$ cat config.mk
export PLATFORM = asap7
export DESIGN_NAME = bus_arbiter_2m
export DESIGN_NICKNAME = d
export VERILOG_FILES = /design/src/rtl/bus_arb_pkg.sv /design/src/rtl/bus_arbiter_2m_tenure_counter.sv /design/src/rtl/bus_arbiter_2m.sv
export SDC_FILE = /design/constraint.sdc
export NUM_CORES = 1
export LEC_CHECK = 0
export BUFFER_PORTS_ARGS = -buffer_cell BUFx2_ASAP7_75t_R
export CORE_MARGIN = 2.5
export CORE_UTILIZATION = 50
export CORNER = TC
export CTS_CLUSTER_DIAMETER = 5
export DETAILED_ROUTE_END_ITERATION = 12
export PLACE_DENSITY_LB_ADDON = 0.12
export SLEW_MARGIN = 20
export SYNTH_ARGS = -nofsm -noshare
export SYNTH_HDL_FRONTEND = slang
export SYNTH_SLANG_ARGS = --single-unit
$ cat constraint.sdc
# times in ps, capacitances in fF
create_clock -name clk -period 220 [get_ports clk]
set_clock_uncertainty 5 [all_clocks]
set_input_delay 22 -clock clk [delete_from_list [all_inputs] [get_ports clk]]
set_output_delay 22 -clock clk [all_outputs]
set_load 1 [all_outputs]
$ cat src/rtl/bus_arb_pkg.sv
// ---------------------------------------------------------------------------
// bus_arb_pkg
// Shared definitions for the two-master bus arbiter and the master control
// paths that talk to it.
//   state_t   : arbiter FSM state (IDLE / GNT1 / GNT2)
//   owner_t   : bus owner code as seen on the arbiter's owner output
//   state_to_owner() : maps a grant state onto its owner code
// ---------------------------------------------------------------------------
package bus_arb_pkg;

  typedef logic [1:0] state_t;

  localparam state_t IDLE = 2'b00;
  localparam state_t GNT1 = 2'b01;
  localparam state_t GNT2 = 2'b10;

  typedef logic [1:0] owner_t;

  localparam owner_t OWNER_NONE = 2'b00;
  localparam owner_t OWNER_M1   = 2'b01;
  localparam owner_t OWNER_M2   = 2'b10;

  // Grant states and owner codes share an encoding today, but the mapping is
  // kept explicit so either side can be re-encoded without surprises.
  function automatic owner_t state_to_owner(input state_t s);
    owner_t o;
    case (s)
      GNT1:    o = OWNER_M1;
      GNT2:    o = OWNER_M2;
      default: o = OWNER_NONE;
    endcase
    return o;
  endfunction

endpackage

$ cat src/rtl/bus_arbiter_2m_tenure_counter.sv
// ---------------------------------------------------------------------------
// tenure_counter
// Counts granted cycles of the current bus owner, saturating one below the
// tenure limit so the arbiter can detect "tenure used up".
// Ports:
//   clk, rst     : clock, asynchronous active-high reset
//   clear_i      : force the count to zero (takes priority over enable_i)
//   enable_i     : count this cycle
//   at_limit_o   : count has reached MAX_TENURE-1
// Parameters:
//   CNT_W        : counter width, must hold MAX_TENURE
//   MAX_TENURE   : tenure limit in cycles (2..255)
// ---------------------------------------------------------------------------
module tenure_counter #(
  parameter int CNT_W      = 8,
  parameter int MAX_TENURE = 16
) (
  input  logic clk,
  input  logic rst,
  input  logic clear_i,
  input  logic enable_i,
  output logic at_limit_o
);

  localparam logic [CNT_W-1:0] LIMIT = CNT_W'(MAX_TENURE - 1);

  logic [CNT_W-1:0] count_q;
  logic [CNT_W-1:0] count_d;

  // Next count: clear wins, otherwise step up until the limit and then hold,
  // so a lone master can keep the bus indefinitely without wrapping.
  always_comb begin
    count_d = count_q;
    if (clear_i) begin
      count_d = '0;
    end else if (enable_i && (count_q != LIMIT)) begin
      count_d = count_q + 1'b1;
    end
  end

  // Count register.
  always_ff @(posedge clk or posedge rst) begin
    if (rst) begin
      count_q <= '0;
    end else begin
      count_q <= count_d;
    end
  end

  assign at_limit_o = (count_q == LIMIT);

endmodule

$ cat src/rtl/bus_arbiter_2m.sv
// ---------------------------------------------------------------------------
// bus_arbiter_2m
// Two-master shared-bus arbiter. At most one grant at a time, a one-cycle
// dead bus (IDLE) between owners, and a bounded tenure whenever the other
// master is waiting.
// Ports:
//   clk, rst           : clock, asynchronous active-high reset
//   busreq_1/busreq_2  : bus requests from master 1 / master 2
//   grant_1/grant_2    : registered grants
//   owner              : 00 none, 01 master 1, 10 master 2
//   bus_busy           : either grant active
//   timeout            : one-cycle pulse when a tenure is forcibly ended
// Parameters:
//   MAX_TENURE (2..255), CNT_W (tenure counter width)
// Build option:
//   ARB_ROUND_ROBIN_EN : when defined, ties alternate between masters;
//                        otherwise master 1 has fixed priority.
// ---------------------------------------------------------------------------
module bus_arbiter_2m
  import bus_arb_pkg::*;
#(
  parameter int MAX_TENURE = 16,
  parameter int CNT_W      = 8
) (
  input  logic       clk,
  input  logic       rst,
  input  logic       busreq_1,
  input  logic       busreq_2,
  output logic       grant_1,
  output logic       grant_2,
  output logic [1:0] owner,
  output logic       bus_busy,
  output logic       timeout
);

  state_t state_q, state_d;
  owner_t last_owner_q, last_owner_d;
  logic   preempt_q, preempt_d;
  logic   timeout_q, timeout_d;
  logic   grant_1_q, grant_2_q, bus_busy_q;
  owner_t owner_q;

  state_t tie_winner;
  logic   at_limit;

  // The counter sits at zero through every dead IDLE cycle, which is what
  // gives "cleared on entry to GNTx" since every grant starts from IDLE.
  tenure_counter #(
    .CNT_W      (CNT_W),
    .MAX_TENURE (MAX_TENURE)
  ) u_tenure (
    .clk        (clk),
    .rst        (rst),
    .clear_i    (state_q == IDLE),
    .enable_i   (state_q != IDLE),
    .at_limit_o (at_limit)
  );

  // Tie-break. The preempted master is always last_owner (it was the one
  // holding the bus when its tenure was cut), so a pending preemption hands
  // the tie to the other master. Without preemption the build option picks
  // alternation or fixed master-1 priority.
  always_comb begin
    tie_winner = GNT1;
    if (preempt_q) begin
      tie_winner = (last_owner_q == OWNER_M1) ? GNT2 : GNT1;
    end else begin
`ifdef ARB_ROUND_ROBIN_EN
      tie_winner = (last_owner_q == OWNER_M1) ? GNT2 : GNT1;
`else
      tie_winner = GNT1;
`endif
    end
  end

  // Arbitration FSM. A voluntary release takes precedence over a timeout in
  // the same cycle, so a master dropping its request on its last allowed
  // cycle is not flagged as preempted.
  always_comb begin
    state_d      = state_q;
    last_owner_d = last_owner_q;
    preempt_d    = preempt_q;
    timeout_d    = 1'b0;
    case (state_q)
      IDLE: begin
        if (busreq_1 && busreq_2) begin
          state_d = tie_winner;
        end else if (busreq_1) begin
          state_d = GNT1;
        end else if (busreq_2) begin
          state_d = GNT2;
        end
        if (state_d != IDLE) begin
          preempt_d    = 1'b0;
          last_owner_d = state_to_owner(state_d);
        end
      end
      GNT1: begin
        if (!busreq_1) begin
          state_d = IDLE;
        end else if (at_limit && busreq_2) begin
          state_d   = IDLE;
          timeout_d = 1'b1;
          preempt_d = 1'b1;
        end
      end
      GNT2: begin
        if (!busreq_2) begin
          state_d = IDLE;
        end else if (at_limit && busreq_1) begin
          state_d   = IDLE;
          timeout_d = 1'b1;
          preempt_d = 1'b1;
        end
      end
      default: begin
        state_d = IDLE;
      end
    endcase
  end

  // State, history and output registers. Outputs are registered from the
  // next state so they change on the same edge as the state itself, and the
  // asynchronous reset pulls every grant low immediately.
  always_ff @(posedge clk or posedge rst) begin
    if (rst) begin
      state_q      <= IDLE;
      last_owner_q <= OWNER_M2;
      preempt_q    <= 1'b0;
      timeout_q    <= 1'b0;
      grant_1_q    <= 1'b0;
      grant_2_q    <= 1'b0;
      bus_busy_q   <= 1'b0;
      owner_q      <= OWNER_NONE;
    end else begin
      state_q      <= state_d;
      last_owner_q <= last_owner_d;
      preempt_q    <= preempt_d;
      timeout_q    <= timeout_d;
      grant_1_q    <= (state_d == GNT1);
      grant_2_q    <= (state_d == GNT2);
      bus_busy_q   <= (state_d != IDLE);
      owner_q      <= state_to_owner(state_d);
    end
  end

  assign grant_1  = grant_1_q;
  assign grant_2  = grant_2_q;
  assign owner    = owner_q;
  assign bus_busy = bus_busy_q;
  assign timeout  = timeout_q;

endmodule

## After elaboration in Yosys (flattened, before gate mapping)

Index checks and enable logic that the tools add are counted.

| word-level totals | value |
|---|---|
| register bits | 19 |
| output and inout bits | 6 |
| logic and storage cells | 62 |

| cells by class | value |
|---|---|
| add/sub/neg operators | 1 |
| equal/unequal tests | 14 |
| mux-type cells | 26 |
| reductions and logical operators | 12 |

Operator list:

| cell | number |
|---|---|
| 2-bit two-way mux | 10 |
| 8-bit two-way mux | 2 |
| 2-bit inequality test (second input constant) | 5 |
| 1-bit two-way mux | 9 |
| 8-bit by 1-bit adder with 8-bit output (second input constant) | 1 |
| 2-bit by 1-bit equality test with 1-bit output (second input constant) | 4 |
| 8-bit by 4-bit equality test with 1-bit output (second input constant) | 1 |
| 8-bit by 4-bit inequality test with 1-bit output (second input constant) | 1 |
| 2-bit one-hot mux with 2 select lines | 2 |
| 2-bit nonzero test | 4 |
| 2-bit equality test (second input constant) | 3 |
| 2-bit one-hot mux with 3 select lines | 1 |
| 6-bit AND reduction | 1 |
| 1-bit logical AND | 4 |
| 1-bit one-hot mux with 3 select lines | 1 |
| 3-bit nonzero test | 1 |
| 2-bit logical NOT | 1 |
| 1-bit one-hot mux with 2 select lines | 1 |
| 2-bit AND reduction | 1 |

## Depth between registers and ports, before layout

Gate-level depths: netlist of the first run.

| depth | value |
|---|---|
| depth in word-level cells | 8 |
| depth in mapped cells | 5 |
| gate-level depth less buffers | 4 |

## Cells and area by module

From an unflattened synthesis of the first run, not the netlist that was laid out.

| second synthesis, totals | value |
|---|---|
| cell total of the unflattened synthesis | 86 |
| area, all modules | 12.451 µm² |

By module, submodules not included:

| module | times used | cells each | area an instance (µm²) |
|---|---|---|---|
| bus_arbiter_2m | 1 | 46 | 6.269 |
| tenure_counter | 1 | 40 | 6.182 |

## Worst setup path before layout of the first run

OpenSTA, ideal clock, no wires.

| timing path | value |
|---|---|
| path type | register to register |
| start point | register u_tenure.count_q[0] |
| end point | register u_tenure.count_q[7] |
| library setup time | 18.8 ps |
| arrival time | 233.0 ps |
| required time | 196.2 ps |
| path slack | -36.9 ps |
| stages on the path, launching flop included | 5 |
| path buffers | 0 |
| cell sequence | DFFASRHQNx1 -> OR4x1 -> OR4x1 -> XOR2x2 -> AND2x2 |

| on the way | value |
|---|---|
| cells in the longest elaborated chain, start to end | 3 |
| elaborated cells between the ends (all ways) | 6 |
| classes of those cells | 1 x add/sub; 1 x eq/ne; 2 x mux; 2 x reduce/logical |

Ends and longest elaborated chain:

| item | RTL line | RTL |
|---|---|---|
| start, declared | bus_arbiter_2m_tenure_counter.sv:27 | `logic [CNT_W-1:0] count_q;` |
| start signal, assigned | bus_arbiter_2m_tenure_counter.sv:46 | `count_q <= count_d;` |
| 8-bit by 1-bit adder with 8-bit output / 8-bit by 4-bit inequality test with 1-bit output (equally long branches) | bus_arbiter_2m_tenure_counter.sv:37, bus_arbiter_2m_tenure_counter.sv:36 |  |
| 8-bit two-way mux / 1-bit logical AND (equally long branches) | bus_arbiter_2m_tenure_counter.sv:36 | `end else if (enable_i && (count_q != LIMIT)) begin` |
| 8-bit two-way mux / 2-bit nonzero test (equally long branches) | n/a |  |

Parallel ways exist; a longest one is shown, timed or not. The select of a mux whose other input is x is not followed.
A chain may end at the register's enable or synchronous reset.

## Worst setup path in the final report of the first run

Ends and elaborated chain as after synthesis.

==> results of run 1 <==
## cells in the final DEF (no fill, tap or decap)
master and instances:
BUFx3 18, DFFASRHQNx1 15, TIEHIx1 15, BUFx2 15, INVx1 11, AND3x1 7
NAND2x1 6, OA21x2 5, OR3x1 4, OAI21x1 4, AO21x1 4, BUFx6f 3
OR4x1 2, AND2x2 2, AND4x2 2, OA211x2 2, XOR2x2 2, NAND3x1 2
NOR2x2 1, AND3x2 1, NOR2x1 1, AO221x1 1, NOR3x1 1, AND4x1 1
## synthesized netlist by cell type, drive strengths merged (3+ instances only)
library cell  count
DFFASRHQN        15
AO21              4
OA21              5
BUF               7
INV              11
AND3              8
OAI21             4
NAND2             6
AND4              3
OR3               4
## critical path, delay by kind of cell (launching register included)
kind	cells	cell delay, ps
and+or+nand+nor	3	107
DFF	1	69
xor gates and xnor gates	1	36
## report_power, final
part	internal [mW]	switching [mW]
Sequential	0.0597	0.00352
Clock	0.0185	0.0255
Combinational	0.0205	0.0197
## per-layer routing
layer  vias to the layer above  track usage, %
M1                         342               -
M7                           -               0
M2                         471            4.74
M3                          36            6.02
M6                           0               0
M4                          11            1.56
M5                           0            1.21
## through the flow
step / cell area [um2] / worst slack [ps]
after detailed placement: 14.6 / -18.2
after global placement: 14.6 / -16.1
after CTS: 15.9 / -13.3
final: 16.0 / -14.6
after global routing: 16.0 / -15.7
after floorplan: 12.4 / -36.5
## cell type report
type	count	area (um2)	share of cell area, %
timing repair buffer	32	2.81	17.6
clock buffer	4	0.292	1.83
tie	15	0.656	4.11
multi-input combinational	48	5.04	31.6
tap	34	0.991	6.21
sequential	15	5.69	35.6
inverter	11	0.481	3.01
## registers in the layout, indices dropped and copies added, names as in the netlist
signal	count
timeout	1
preempt_q	1
u_tenure.count_q	8
bus_busy	1
owner	2
last_owner_q	2
## worst paths after layout
path	start	slack [ps]	endpoint
max in group asynchronous	rst	135	last_owner_q[1]
worst max-delay path	u_tenure.count_q[0]	-15	u_tenure.count_q[7]
worst min register to register	last_owner_q[1]	52	last_owner_q[1]
worst min-delay path	busreq_1	3	timeout
worst max register to register	u_tenure.count_q[0]	-15	u_tenure.count_q[7]
min in group asynchronous	rst	16	owner[0]
## repair_timing
| action | 4_1_cts | 5_1_grt |
|---|---|---|
| gates resized for setup | 2 | 2 |
| hold buffers | 2 | 0 |
| hold endpoints to repair | 4 | 0 |
| pin swaps | 7 | 1 |
| setup buffers | 8 | 0 |
| setup endpoints to repair | 8 | 7 |
## kinds of logic (layout without fill, tap and decap cells)
kind of cell              count (synthesis)  count (layout)
AOI/OAI and AO/OA                        16              16
xor gates and xnor gates                  2               2
buffers and inverters                    18              47
DFF                                      15              15
other                                     1              15
and+or+nand+nor                          30              30
==> impl_metrics.json, run 1 <==
{
  "area_growth_pct": 35.7,
  "syn_area_per_cell_um2": 0.143,
  "grt_max_degree": 16,
  "wl_um": 214,
  "ios": 10,
  "worst_pin_slew_ps": 130,
  "synthAdderAreaFrac_pct": 0,
  "fillers": 127,
  "grt_pass1_vias": 831,
  "topRoutingLayerUsed": "M5",
  "drv_cap": 0,
  "tns_ps": -31.8,
  "drtIter0Drc": 31,
  "die_y_um": 9.85,
  "worst_slack_ps": -14.6,
  "worstPathMaxFanout": 3,
  "grt-ovfl-total": 0,
  "cpMostUsedCell": "OR4x1",
  "layout-drive-gt1-share_pct": 40.8,
  "synth_compound_area_share_pct": 14.5,
  "yosysSeqAreaShare_pct": 48.3,
  "finalCriticalPeriod_ps": 235,
  "htree_levels": 1,
  "root_buffer": "BUFx2",
  "power_uw": 147,
  "synth-main-ff-cell": "DFFASRHQNx1",
  "clock_sinks": 15,
  "portBuffers": 9,
  "wl_m2_um": 73,
  "min_period_over_period_pct": 107,
  "synth-simple-area-share_pct": 25.0,
  "crit_type": "reg2reg",
  "row_count": 17,
  "p_leak_nw": 12.4,
  "start_util_pct": 53.3,
  "synth_top_area_cell": "DFFASRHQNx1",
  "clockBufferDepth": 2,
  "finalHoldViolations": 0,
  "cts_buffers": 3,
  "n_antenna_cell": 0,
  "place.gp.congestion": 0.513,
  "ys_top_cells_by_area": "DFFASRHQNx1 48%, AND3x1 5.2%, NAND2x1 4.5%, OA21x2 4.3%, INVx1 4.1%",
  "hold_class": "in2reg",
  "grt_use_total_pct": 2.79,
  "drt_pass1_iterations": 3,
  "route.detailed.drc": 0,
  "slowest_stage": "DFFASRHQNx1",
  "rsz0062_at_grt": "true",
  "hold_path_depth": 2,
  "max_stage_delay_ps": 69,
  "wl_m3_um": 114,
  "stdcell_count": 159,
  "synthCells": 82,
  "wl_per_cell_um": 1.35,
  "postRouteAntennaNets": 0,
  "power.density_nw_per_um2": 9230,
  "crit_path_cell_trace": "OR4x1, OR4x1, XOR2x2, AND2x2",
  "setup-violations-final": 4,
  "die_w_um": 9.85,
  "vias_per_cell": 5.41,
  "m4_length_um": 19,
  "violations": "setup timing",
  "clkLatencyLatePin_ps": 43,
  "fmax_mhz": 4260,
  "syn_area_um2": 11.8,
  "cts_tree": "done",
  "placed_cells": 145,
  "dieArea_um2": 97.0,
  "worstSetupStartpointType": "register",
  "clk_pin_slew_ps": 28,
  "synth_async_sr_flop_share_pct": 100,
  "synth_cell_types": 22,
  "synth_xor_xnor_area_share_pct": 2.73,
  "relSlewSlack_pct": 59.4,
  "synth_top_area_share_pct": 48.3,
  "synth_comb_area_leader": "simple AND/OR/NAND/NOR gates",
  "reg2regPathDepth": 4,
  "status": "finished with violations",
  "ir_drop_uv": 3700,
  "ys_ff_latch": 15,
  "yosys_warnings": 1,
  "cp.required_ps": 242,
  "maxSlewViolCount": 0,
  "dp.final_hpwl_um": 161,
  "finish.utilization_pct": 72.4,
  "endpoint_kind": "register",
  "vias": 860,
  "coreArea_um2": 22.1,
  "arrival_ps": 256,
  "grt_first_pass_wirelength_um": 355,
  "nets": 130,
  "holdWs_ps": 2.77
}
Note: power is estimated with default switching activity, not from simulation.
==> inputs of run 2 (changes only) <==
Settings changed: CORE_ASPECT_RATIO set to 1.25, SETUP_SLACK_MARGIN set to 5.0.
==> run 2 against run 1 <==
Net effect:
- the run still ends with setup timing unresolved
- clock power increased by 38%
- sequential share of layout area increased by 0.46 points
- hold slack improved by 9.8 ps
- sequential cell count unchanged
- count of clock-buffer cells in the layout unchanged
- routed wire length decreased by 1.4%
- register-to-register slack improved by 6 ps
- combinational power decreased by 6.7%
- largest cell class unchanged
==> impl_metrics.json, run 2 (synthesized netlist as in run 1, its figures left out) <==
{
  "status": "finished with violations",
  "violations": "setup timing",
  "grt_max_degree": 16,
  "coreArea_um2": 21.9,
  "ios": 10,
  "grt_first_pass_wirelength_um": 327,
  "postRouteAntennaNets": 0,
  "row_count": 19,
  "rsz0062_at_grt": "true",
  "relSlewSlack_pct": 60.9,
  "largest_register_ffs": 8,
  "setup-violations-final": 2,
  "placed_cells": 149,
  "crit_start": "u_tenure.count_q[2]",
  "fmax_mhz": 4380,
  "wl_m3_um": 98,
  "die_w_um": 9.34,
  "ir_drop_uv": 3440,
  "m4_length_um": 28,
  "crit_type": "reg2reg",
  "worst_pin_slew_ps": 125,
  "reg2regPathDepth": 4,
  "reg2reg_from": "u_tenure.count_q[2]",
  "htree_levels": 1,
  "grt-ovfl-total": 0,
  "worstSetupStartpointType": "register",
  "wl_um": 211,
  "cp.required_ps": 245,
  "wl_per_cell_um": 1.32,
  "drv_cap": 0,
  "hold_class": "in2async",
  "finalCriticalPeriod_ps": 228,
  "min_period_over_period_pct": 104,
  "p_leak_nw": 11.8,
  "drt_pass1_iterations": 2,
  "maxSlewViolCount": 0,
  "cpMostUsedCell": "OR4x1",
  "finalHoldViolations": 0,
  "cts_buffers": 3,
  "arrival_ps": 253,
  "worstPathMaxFanout": 3,
  "regMostFlops": "u_tenure.count_q",
  "final_common_cell": "BUFx3",
  "clkLatencyLatePin_ps": 45,
  "dp.final_hpwl_um": 156,
  "power.density_nw_per_um2": 10200,
  "clock_sinks": 15,
  "start_util_pct": 53.8,
  "worst_slack_ps": -8.24,
  "n_antenna_cell": 0,
  "wl_m2_um": 81,
  "dieArea_um2": 97.3,
  "vias_per_cell": 5.18,
  "vias": 829,
  "crit_path_cell_trace": "OR4x1, OR4x1, XOR2x2, AND2x2",
  "clockBufferDepth": 2,
  "grt_use_total_pct": 2.60,
  "clk_pin_slew_ps": 31,
  "stdcell_count": 160,
  "path_buf_inv": 0,
  "drtIter0Drc": 10,
  "finalInstanceArea_um2": 15.8,
  "route.detailed.drc": 0,
  "slowest_stage": "DFFASRHQNx1",
  "place_ws_ps": -10.1,
  "r2r_slack_ps": -8,
  "holdWs_ps": 12.5,
  "cpLargestDelayFamily": "simple AND/OR/NAND/NOR gates",
  "placed_area_um2": 14.7,
  "die_y_um": 10.4,
  "layout-drive-gt1-share_pct": 38.5,
  "portBuffers": 9,
  "grt_pass1_vias": 740,
  "area_growth_pct": 34.0,
  "final_cell_mix": "16 x BUFx3, 15 x DFFASRHQNx1, 15 x TIEHIx1, 15 x BUFx2, 11 x INVx1",
  "r2r-end": "u_tenure.count_q[7]",
  "cts_tree": "done",
  "root_buffer": "BUFx2",
  "nets": 127,
  "place.gp.congestion": 0.535,
  "max_stage_delay_ps": 66,
  "endpoint_kind": "register"
}
==> run 2: cell types whose count changed in the layout (fill, tap and decap cells not counted), sizes merged <==
cell,change
BUF,-3
==> run 2: how the worst max path moves through the flow <==
stage,end,slack (ps),depth (start not counted)
finish,u_tenure.count_q[7],-8,4
global route,u_tenure.count_q[7],-12,4
CTS,u_tenure.count_q[7],-9,4
detailed placement,preempt_q,-10,5
global placement,u_tenure.count_q[1],-6,5
floorplan,u_tenure.count_q[7],-36,4
==> run 2: metrics by stage <==
stage          util, %  setup TNS, ps  total power [mW]
3_5_place_dp      67.2          -25.3            0.0977
2_1_floorplan        -           -123            0.0897
5_1_grt           72.0          -23.7             0.166
3_3_place_gp      67.2          -17.1            0.0973
6_report          72.0          -11.2             0.161
4_1_cts           71.0          -14.8             0.159
==> run 2: what timing repair did <==
item / 4_1_cts / 5_1_grt
hold endpoints to repair: 9 / 0
resized for setup: 1 / 1
setup buffers: 2 / 2
pin swaps: 2 / 4
setup endpoints to repair: 8 / 6
hold buffers: 3 / 0
==> run 2: layout make-up <==
class                      count  area [um2]
multi-input combinational     48        4.99
fill                         124        6.12
inverter                      11       0.481
timing repair buffer          29        2.42
tie                           15       0.656
sequential                    15        5.69
tap                           38        1.11
clock buffer                   4       0.423
==> run 2: worst register-to-register path: stages (launching register included) <==
cell	delay (ps)
DFFASRHQNx1	66
OR4x1	49
OR4x1	41
XOR2x2	35
AND2x2	19
==> run 2: power breakdown <==
| group | internal, mW | leakage (nW) | total, mW | switching, mW |
|---|---|---|---|---|
| combinational | 0.0183 | 8.92 | 0.0375 | 0.0192 |
| sequential | 0.0596 | 2.34 | 0.0628 | 0.00319 |
| clock | 0.0330 | 0.512 | 0.0609 | 0.0279 |
| total | 0.111 | 11.8 | 0.161 | 0.0502 |
==> run 2: metal layers <==
layer | global-route usage [%] | vias to the layer above | part of all wire [%]
M1 | - | 336 | -
M2 | 4.88 | 459 | 38
M3 | 4.89 | 29 | 46
M4 | 2.16 | 5 | 13
M5 | 0.869 | 0 | 1.9
M6 | 0 | 0 | 0
M7 | 0 | - | 0
==> inputs of run 3 (changes only) <==
Settings changed: CTS_BUF_LIST set to BUFx8_ASAP7_75t_R BUFx16f_ASAP7_75t_R.
==> run 3 against run 2 <==
Net effect:
- the flow still finishes with violations (setup timing)
- final cell count fell by 1.3%
- non-clock buffer count fell by 2
- maximum frequency rose by 0.58%
- count of clock-buffer cells in the layout fell by 1
- total power rose by 8.8%
- largest power group is now clock
==> impl_metrics.json, run 3 (synthesized netlist as in run 1, its figures left out) <==
{
  "vias_per_cell": 5.15,
  "row_count": 19,
  "cpMostUsedCell": "OR4x1",
  "clk_pin_slew_ps": 13,
  "min_period_over_period_pct": 103,
  "power.density_nw_per_um2": 11100,
  "grt_first_pass_wirelength_um": 322,
  "relSlewSlack_pct": 61.0,
  "p_leak_nw": 11.9,
  "nets": 125,
  "dieArea_um2": 97.3,
  "m4_length_um": 28,
  "layout-drive-gt1-share_pct": 38.3,
  "area_growth_pct": 34.2,
  "regMostFlops": "u_tenure.count_q",
  "clockBufferDepth": 2,
  "start_util_pct": 53.8,
  "finish.utilization_pct": 72.2,
  "crit_path_cell_trace": "OR4x1, OR4x1, XOR2x2, AND2x2",
  "path_buf_inv": 0,
  "die_w_um": 9.34,
  "worstSetupStartpointType": "register",
  "clkLatencyLatePin_ps": 43,
  "dp.final_hpwl_um": 156,
  "vias": 814,
  "cp.required_ps": 242,
  "postRouteAntennaNets": 0,
  "finalCriticalPeriod_ps": 227,
  "setup-violations-final": 1,
  "grt_max_degree": 16,
  "multi_input_area_um2": 5.04,
  "violations": "setup timing",
  "final_common_cell": "BUFx3",
  "drv_cap": 0,
  "wl_m3_um": 97,
  "wl_um": 204,
  "r2r_slack_ps": -7,
  "ios": 10,
  "drt_pass1_iterations": 2,
  "n_antenna_cell": 0,
  "endpoint_kind": "register",
  "r2r-end": "u_tenure.count_q[7]",
  "reg2regPathDepth": 4,
  "cts_buffers": 3,
  "die_y_um": 10.4,
  "place.gp.congestion": 0.535,
  "fmax_mhz": 4410,
  "wl_per_cell_um": 1.29,
  "finalHoldViolations": 0,
  "maxSlewViolCount": 0,
  "seq_area_um2": 5.69,
  "finalInstanceArea_um2": 15.8,
  "slowest_stage": "DFFASRHQNx1",
  "fillers": 122,
  "wl_m2_um": 75,
  "coreArea_um2": 21.9,
  "crit_type": "reg2reg",
  "grt_use_total_pct": 2.52,
  "clock_sinks": 15,
  "drtIter0Drc": 17,
  "cpLargestDelayFamily": "simple AND/OR/NAND/NOR gates",
  "worst_pin_slew_ps": 125,
  "arrival_ps": 249,
  "hold_class": "in2async",
  "cts_tree": "done",
  "largest_register_ffs": 8,
  "status": "finished with violations",
  "grt-ovfl-total": 0,
  "placed_area_um2": 14.7,
  "rsz0062_at_grt": "true",
  "worstPathMaxFanout": 3,
  "ir_drop_uv": 4030,
  "portBuffers": 9,
  "max_stage_delay_ps": 62,
  "route.detailed.drc": 0,
  "htree_levels": 1,
  "reg2reg_from": "u_tenure.count_q[2]",
  "grt_pass1_vias": 717,
  "final_cell_mix": "18 x BUFx3, 15 x DFFASRHQNx1, 15 x TIEHIx1, 11 x INVx1, 9 x BUFx2",
  "root_buffer": "BUFx8",
  "worst_slack_ps": -6.93
}
[run 3: final cells by class]
cell class | count | share of cell area, %
flip-flops and latches | 15 | 36.0
inverters | 11 | 3.05
clock buffers | 3 | 3.32
well taps | 38 | 7.02
tie cells | 15 | 4.16
repair buffers | 27 | 14.1
multi-input cells | 48 | 31.9
clock inverters | 1 | 0.369
[run 3: through the flow]
step                      total power [mW]  worst slack (ps)  setup TNS (ps)  cells  hold WS (ps)
after floorplan                     0.0897             -36.5            -123     96          27.0
after global placement              0.0973             -6.36           -17.1    149          49.9
after detailed placement            0.0977             -10.1           -25.3    149          50.6
after CTS                            0.173             -6.65           -7.54    154          2.59
after global routing                 0.181             -10.0           -10.6    158          2.78
final                                0.175             -6.93           -6.93    158          1.74
[run 3: how the worst max path moves through the flow]
| stage | from | endpoint | slack [ps] | cells past startpoint |
|---|---|---|---|---|
| after floorplan | u_tenure.count_q[0] | u_tenure.count_q[7] | -36 | 4 |
| after global placement | u_tenure.count_q[0] | u_tenure.count_q[1] | -6 | 5 |
| after detailed placement | u_tenure.count_q[0] | preempt_q | -10 | 5 |
| after CTS | u_tenure.count_q[3] | u_tenure.count_q[7] | -7 | 4 |
| after global routing | u_tenure.count_q[2] | u_tenure.count_q[7] | -10 | 4 |
| final | u_tenure.count_q[2] | u_tenure.count_q[7] | -7 | 4 |
[run 3: layer usage]
metal | up-vias | GRT usage, % | part of all wire [%]
M3 | 31 | 4.89 | 48
M1 | 332 | - | -
M6 | 0 | 0 | 0
M2 | 449 | 4.88 | 37
M5 | 0 | 0.621 | 0.49
M4 | 2 | 1.95 | 14
M7 | - | 0 | 0
[run 3: power breakdown]
| group | internal (mW) | leakage, nW | switching [mW] |
|---|---|---|---|
| Sequential | 0.0603 | 2.34 | 0.00313 |
| Clock | 0.0474 | 0.767 | 0.0277 |
| Combinational | 0.0174 | 8.83 | 0.0195 |
[run 3: worst register-to-register path, stage delays in order (launching register included)]
cell and delay [ps]:
DFFASRHQNx1 62, OR4x1 49, OR4x1 41, XOR2x2 35, AND2x2 19
[run 3: timing repair]
action                                 in CTS  in global routing
hold buffers                                0                  0
setup endpoints to repair                   8                  4
setup buffers                               1                  4
pin swaps                                   3                  7
resized for setup                           1                  1
endpoints found under the hold margin       0                  0
